==> src/rtl/brew_controller.sv <==
// Brew sequencer: accepts a scanned code, checks water and cup, then runs timed heater/grinder/pump/valve phases.
// Latency: 1 + HEAT + GRIND + BREW + DISPENSE clocks from code acceptance to the one-cycle done pulse.
// Backpressure: none; the scanner is held off via scan_enable outside IDLE, and aborts act at the next edge.
module brew_controller #(
  parameter int unsigned HEAT_CYCLES     = 8,
  parameter int unsigned GRIND_CYCLES    = 4,
  parameter int unsigned BREW_CYCLES     = 6,
  parameter int unsigned DISPENSE_CYCLES = 3,
  parameter int unsigned CUP_TIMEOUT     = 10
) (
  input  logic       clk,
  input  logic       rst_n,
  input  logic       code_valid,
  input  logic       cup_present,
  input  logic       water_ok,
  input  logic       cancel,
  input  logic       err_clr,
  output logic       scan_enable,
  output logic       heater_on,
  output logic       grinder_on,
  output logic       pump_on,
  output logic       valve_open,
  output logic       busy,
  output logic       done,
  output logic       error,
  output logic [1:0] err_code,
  output logic [3:0] state
);

  typedef enum logic [3:0] {
    S_IDLE     = 4'd0,
    S_CHECK    = 4'd1,
    S_WAIT_CUP = 4'd2,
    S_HEAT     = 4'd3,
    S_GRIND    = 4'd4,
    S_BREW     = 4'd5,
    S_DISPENSE = 4'd6,
    S_DONE     = 4'd7,
    S_ERROR    = 4'd8
  } state_e;

  // A phase ends when the counter reaches its length minus one.
  localparam logic [7:0] HEAT_LAST  = 8'(HEAT_CYCLES - 1);
  localparam logic [7:0] GRIND_LAST = 8'(GRIND_CYCLES - 1);
  localparam logic [7:0] BREW_LAST  = 8'(BREW_CYCLES - 1);
  localparam logic [7:0] DISP_LAST  = 8'(DISPENSE_CYCLES - 1);
  localparam logic [7:0] CUP_LAST   = 8'(CUP_TIMEOUT - 1);

  state_e     state_q, state_d;
  logic [7:0] cnt_q, cnt_d;
  logic [1:0] err_q, err_d;
  logic [7:0] phase_last;
  state_e     phase_next;
  logic       timed;
  logic       abort;
  logic [1:0] abort_code;

  // Abort decode for the brew phases: cancel beats low water, which beats a missing cup.
  always_comb begin
    abort      = 1'b1;
    abort_code = 2'b11;
    if (cancel)           abort_code = 2'b11;
    else if (!water_ok)   abort_code = 2'b01;
    else if (!cup_present) abort_code = 2'b10;
    else begin
      abort      = 1'b0;
      abort_code = 2'b00;
    end
  end

  // Per-state phase length and successor for the timed states.
  always_comb begin
    phase_last = 8'd0;
    phase_next = S_IDLE;
    timed      = 1'b1;
    case (state_q)
      S_WAIT_CUP: phase_last = CUP_LAST;
      S_HEAT:     begin phase_last = HEAT_LAST;  phase_next = S_GRIND;    end
      S_GRIND:    begin phase_last = GRIND_LAST; phase_next = S_BREW;     end
      S_BREW:     begin phase_last = BREW_LAST;  phase_next = S_DISPENSE; end
      S_DISPENSE: begin phase_last = DISP_LAST;  phase_next = S_DONE;     end
      default:    timed = 1'b0;
    endcase
  end

  // Next-state, fault-code and phase-counter logic.
  always_comb begin
    state_d = state_q;
    err_d   = err_q;
    case (state_q)
      S_IDLE:  if (code_valid) state_d = S_CHECK;
      S_CHECK: begin
        if (!water_ok) begin
          state_d = S_ERROR;
          err_d   = 2'b01;
        end else if (!cup_present) begin
          state_d = S_WAIT_CUP;
        end else begin
          state_d = S_HEAT;
        end
      end
      S_WAIT_CUP: begin
        if (cancel) begin
          state_d = S_IDLE;
        end else if (cup_present) begin
          state_d = S_HEAT;
        end else if (cnt_q == phase_last) begin
          state_d = S_ERROR;
          err_d   = 2'b10;
        end
      end
      S_HEAT, S_GRIND, S_BREW, S_DISPENSE: begin
        if (abort) begin
          state_d = S_ERROR;
          err_d   = abort_code;
        end else if (cnt_q == phase_last) begin
          state_d = phase_next;
        end
      end
      S_DONE:  state_d = S_IDLE;
      S_ERROR: begin
        if (err_clr) begin
          state_d = S_IDLE;
          err_d   = 2'b00;
        end
      end
      default: begin
        state_d = S_IDLE;
        err_d   = 2'b00;
      end
    endcase
    // Counter restarts on every state entry and only runs in timed states.
    if (state_d != state_q || !timed) cnt_d = 8'd0;
    else                               cnt_d = cnt_q + 8'd1;
  end

  // State, phase counter and fault code registers.
  always_ff @(posedge clk or negedge rst_n) begin
    if (!rst_n) begin
      state_q <= S_IDLE;
      cnt_q   <= 8'd0;
      err_q   <= 2'b00;
    end else begin
      state_q <= state_d;
      cnt_q   <= cnt_d;
      err_q   <= err_d;
    end
  end

  // Moore outputs decoded straight from the state register, so reset clears them at once.
  always_comb begin
    scan_enable = (state_q == S_IDLE);
    heater_on   = (state_q == S_HEAT);
    grinder_on  = (state_q == S_GRIND);
    pump_on     = (state_q == S_BREW);
    valve_open  = (state_q == S_DISPENSE);
    busy        = (state_q != S_IDLE) && (state_q != S_ERROR);
    done        = (state_q == S_DONE);
    error       = (state_q == S_ERROR);
    err_code    = err_q;
    state       = state_q;
  end

endmodule

==> config.mk <==
export PLATFORM = ihp-sg13g2
export DESIGN_NAME = brew_controller
export DESIGN_NICKNAME = d
export VERILOG_FILES = /design/src/rtl/brew_controller.sv
export SDC_FILE = /design/constraint.sdc
export NUM_CORES = 1
export LEC_CHECK = 0
export BUFFER_PORTS_ARGS = -buffer_cell sg13g2_buf_2
export CORE_AREA = 22 22 85 88
export DETAILED_ROUTE_END_ITERATION = 6
export DIE_AREA = 0 0 107 110
export HOLD_SLACK_MARGIN = 0.06
export PLACE_DENSITY = 0.81
export SLEW_MARGIN = 40
export SYNTH_ARGS = -nofsm -noshare
export SYNTH_HDL_FRONTEND = slang
export SYNTH_SLANG_ARGS = --single-unit
==> constraint.sdc <==
create_clock -name clk -period 2 [get_ports clk]
set_clock_uncertainty 0.15 [all_clocks]
set_input_delay 0.3 -clock clk [delete_from_list [all_inputs] [get_ports clk]]
set_output_delay 0.3 -clock clk [all_outputs]
set_load 0.02 [all_outputs]
**Yosys cells after proc, flatten, opt, wreduce, memory -nomap -nowiden**

Index checks and enable logic that the tools add are counted.

- Bits in registers: 14
- Word-level logic and storage cells: 58

- Add/sub/neg operators: 1
- Equal/unequal tests: 17
- Mux-type cells: 27
- Bitwise gates (word level): 1
- Reduce and logical (&&, ||, !) cells: 9

Operators by type and width:

| kind | number |
|---|---|
| $pmux W4 S5 | 2 |
| $mux W4 | 8 |
| $mux W2 | 9 |
| $eq A4 B3 Y1 const B | 4 |
| $ne A2 B2 Y1 const B | 6 |
| $pmux W3 S4 | 1 |
| $pmux W2 S5 | 1 |
| $add A8 B1 Y8 const B | 1 |
| $eq A4 B2 Y1 const B | 2 |
| $eq A8 B8 Y1 | 1 |
| $mux W8 | 1 |
| $reduce_and A7 Y1 | 1 |
| $mux W1 | 5 |
| $reduce_or A5 Y1 | 1 |
| $eq A4 B1 Y1 const B | 1 |
| $eq A4 B4 Y1 const B | 1 |
| $logic_not A4 Y1 | 1 |
| $ne A4 B4 Y1 | 1 |
| $ne A4 B4 Y1 const B | 1 |
| $reduce_bool A4 Y1 | 1 |
| $reduce_or A4 Y1 | 1 |
| $reduce_or A2 Y1 | 1 |
| $logic_and A1 B1 Y1 | 1 |
| $logic_not A1 Y1 | 1 |
| 2 further kinds | 2 |

**Longest topological paths before layout**

- Depth after elaboration: 10
- Gate-level depth with buffers: 9
- Gate-level depth less buffers: 6

**Worst setup path after synthesis**

Ideal clock, no wire load.

- Path kind: register to register
- Start: register state_q[1] (netlist: state[1])
- End: register cnt_q[1]
- Library setup time: 130 ps
- Arrival time: 1,356 ps
- Path slack: 364 ps
- Cell stages (with the launch flop): 9
- Path buffers: 2
- Clock period less this slack: 1,636 ps
- Path through: dfrbpq_1 -> buf_2 -> nor4_1 -> and2_1 -> a21o_1 -> or2_1 -> o21ai_1 -> buf_1 -> nor3_1

- Elaborated cells between the ends (all ways): 26
- Classes of those cells: eq/ne (9); mux (12); reduce/logical (5)

RTL lines:

| what | line | text |
|---|---|---|
| start: declaration | 49 | `state_e state_q, state_d;` |
| start signal: assignment | 144 | `state_q <= state_d;` |
| $logic_not A4 Y1 | - |  |
| via scan_enable | 18 | `output logic scan_enable,` |
| $pmux W4 S5 | 90 | `case (state_q)` |
| $ne A4 B4 Y1 | 133 | `if (state_d != state_q \|\| !timed) cnt_d = 8'd0;` |
| $logic_or A1 B1 Y1 | 133 |  |
| $mux W8 | 133 |  |
| via cnt_d[1] | 50 | `logic [7:0] cnt_q, cnt_d;` |
| end signal: assignment | 145 | `cnt_q <= cnt_d;` |
| end: declaration | 50 |  |

The timed path passes the listed nets, and every way through them passes these cells.
A chain may end at the register's enable or synchronous reset.

**Worst setup path in the final report**

- Start: register state_q[1] (netlist: state[1])
- End: register err_q[1] (netlist: err_code[1])

- Cells in the longest elaborated chain, start to end: 5
- Elaborated cells between the ends (all ways): 22
- Classes of those cells: eq/ne (15); mux (2); bitwise (1); reduce/logical (4)

Ends and longest elaborated chain:

| what | line | text |
|---|---|---|
| $eq A4 B3 Y1 or $eq A4 B2 Y1 (tied branches) | 76, 90 |  |
| $pmux W4 S5 | 76 | `case (state_q)` |
| $eq A8 B8 Y1 | 107 | `end else if (cnt_q == phase_last) begin` |
| $ne A2 B2 Y1 (no source line) | - |  |
| $reduce_and A7 Y1 (no source line) | - |  |
| end signal: assignment | 146 | `err_q <= err_d;` |
| end: declaration | 51 | `logic [1:0] err_q, err_d;` |

Parallel ways exist; a longest one is shown, timed or not.

==> metrics.txt <==
status=complete, no violations; part of the Yosys area used for sequential elements=35.7%; Tot GR Track Use=under 10%; Worst R2R Start=state[1]; Gate power share=around 45%; slowest CP cell=or3_1; HP Start=err_code[0]; static leakage=approximately 0.13 uW; Slew HR=between 80% and 90%; drt pass-1 iters=4; # IOs=21; CTS HTree Levels=1; Synth Net Count=roughly 140; share of cells above drive strength 1=approximately 14%; Root Driver=buf_2; Nets=about 170; Post-Route WL=a little under 4 mm; Seq cells post-synth=14; Max VDD drop=between 2 and 2.5 mV; Fin. Hold Viols=0; dpl hpwl=~3.2 mm; Sw Share=between 30% and 40%; vias per inst=between 6 and 7; reg2reg setup slack=230 ps; height of the die=between 100 and 150 um; global route overflow=0; Max stage delay on crit path=between 200 and 300 ps; Initial Utilization=between 40% and 50%; area grow syn2layout=10.2%; P_sw=339 uW; Residual DRC=0; Synth Cell Area=roughly 0.0019 mm2; # Taps=0; largest net degree at the start of global routing=9; chip width=~110 um; Post-CTS Setup Bufs=0; CP Cell Sequence=buf_1, nand2b_1, o21ai_1, a221oi_1, or3_1, a221oi_1, mux2_1; CTS Sinks=14; initial DRC count=149; post-route antenna net violation count=0; Max Fclk=approximately 570 MHz; max-fanout violation count=0; WS Path Type=reg2reg; pwr dens=around 470 mW/mm2; antenna violations before repair=0; cell row count=17; TritonCTS Buffers=3; placed insts=160; via count=~1,100; DR WL/cell=around 24 um; Clock Pin Slew Worst Setup and Hold Paths=around 70 ps; die area=~0.012 mm2; Longest Clk Path Bufs=2; Max FO, Critical Path=8; Seq pwr share=46.7%; Core Util, Final=around 52%; hold buffers post-CTS=0; Worst Setup Start Kind=register; RSZ-0062 raised after global routing=no; Slew Viols, Final=0; Required @ worst endpoint=approximately 1900 ps; final setup fails=0; gpl congestion=around 0.45; Cells after Synth=~140; vias in the first global route=around 1,000; crit end category=register; Yosys cell types=27; total number of yosys warnings=1; Int Pwr=approximately 650 uW; Slew @ Worst Pin=345 ps; Max Cap Viol=0; Port Buf Inserts=20; antenna fix cells=0; clock share of power=a little over 8%; first-pass GRT wire length=approximately 6.3 mm; Finished Layout Cells=163; CTS-repair resized insts=0; syn avg cell area=14.0 um2; clock latency on the worst-skew pair=180 ps; time the worst path needs with I/O delays and setup=1770 ps; CORE AREA=0.00404 mm2; period utilization=around nine tenths; Post-Route Setup TNS=0 ps; WP data arrival=1680 ps; CTS tree=built; Most common cell on crit path=a221oi_1; CP Launch Point=state[1]; Worst Hold Class=reg2reg
final timing paths:
kind,end,cells after the start
max in group asynchronous,cnt_q[2],2
worst max-delay path,err_code[1],7
worst min register to register,err_code[0],1
worst min-delay path,err_code[0],1
worst max register to register,err_code[1],7
min in group asynchronous,cnt_q[5],1
cell type report:
cell class              count  area, um2
clock buffers               3       27.2
fillers                   238       1930
inverters                   8       43.5
flip-flops and latches     14        686
repair buffers             29        247
multi-input cells         109       1110
synthesized netlist by cell type:
library cell	n	area, um2
nand4_1	1	10.9
nand3b_1	4	50.8
and2_1	7	63.5
xnor2_1	4	58.1
nor4_1	3	32.7
mux2_1	5	90.7
inv_1	8	43.5
a21oi_1	7	63.5
buf_4	2	29.0
nor2_1	16	116
buf_8	1	23.6
nor2b_1	6	54.4
buf_2	2	18.1
or4_1	1	14.5
a221oi_1	5	72.6
buf_1	1	7.26
xor2_1	4	58.1
a22oi_1	2	21.7
nand2_1	7	50.8
nor3_1	9	81.6
nand3_1	6	54.4
a21o_1	3	38.1
or3_1	2	25.4
o21ai_1	8	72.6
nand2b_1	4	36.3
dfrbpq_1	14	686
or2_1	5	45.4
cell usage in the layout, fill, tap and decap left out:
cell type / n
or2_1: 5
and2_1: 7
a21o_1: 3
nand2_1: 7
mux2_1: 5
nor2b_1: 6
buf_1: 9
buf_2: 23
nor3_1: 9
xnor2_1: 4
nand3_1: 6
inv_1: 8
or4_1: 1
nand3b_1: 4
nor2_1: 16
xor2_1: 4
nand2b_1: 4
a22oi_1: 2
nor4_1: 3
o21ai_1: 8
dfrbpq_1: 14
or3_1: 2
a221oi_1: 5
nand4_1: 1
a21oi_1: 7
state kept, by name, summed over array words and instances (netlist names):
register  flops
err_code      2
state         4
cnt_q         8
metal layers:
layer / wire (um) / track usage, % / up-vias
Metal1: - / - / 540
Metal2: 2430 / 15.0 / 481
Metal3: 1320 / 5.61 / 35
Metal4: 102 / 0 / 0
Metal5: 0 / 0 / -
critical path: cells and delay by family (launching register included):
| kind | cells | cell delay [ps] |
|---|---|---|
| flops | 1 | 260 |
| mux | 1 | 210 |
| compound gates | 3 | 510 |
| simple gates | 2 | 390 |
| buf+inv | 1 | 130 |
kinds of logic after synthesis:
| kind of cell | after synthesis | synth area share (%) |
|---|---|---|
| AND/OR/NAND/NOR | 71 | 33.2 |
| AO/OA/AOI/OAI | 25 | 14.0 |
| flip-flops | 14 | 35.7 |
| buffers and inverters | 14 | 6.33 |
| XOR/XNOR | 8 | 6.05 |
| multiplexers | 5 | 4.73 |
per-stage QoR:
| step | instance area, um2 | setup slack (ps) | hold slack, ps | total power [uW] |
|---|---|---|---|---|
| final | 2120 | 233 | 186 | 991 |
| after detailed placement | 2090 | 261 | 168 | 914 |
| after floorplan | 1920 | 364 | 151 | 800 |
| after CTS | 2120 | 237 | 189 | 991 |
| after global routing | 2120 | 60.7 | 198 | 1050 |
| after global placement | 2090 | 312 | 162 | 906 |
power groups by stage:
stage               sequential (uW)  clock [uW]  combinational (uW)
finish                          463        82.6                 446
global route                    466        94.1                 495
CTS                             461        83.9                 446
detailed placement              469           0                 444
global placement                469           0                 437
floorplan                       480           0                 320
Power figures use the tool's default switching activity.
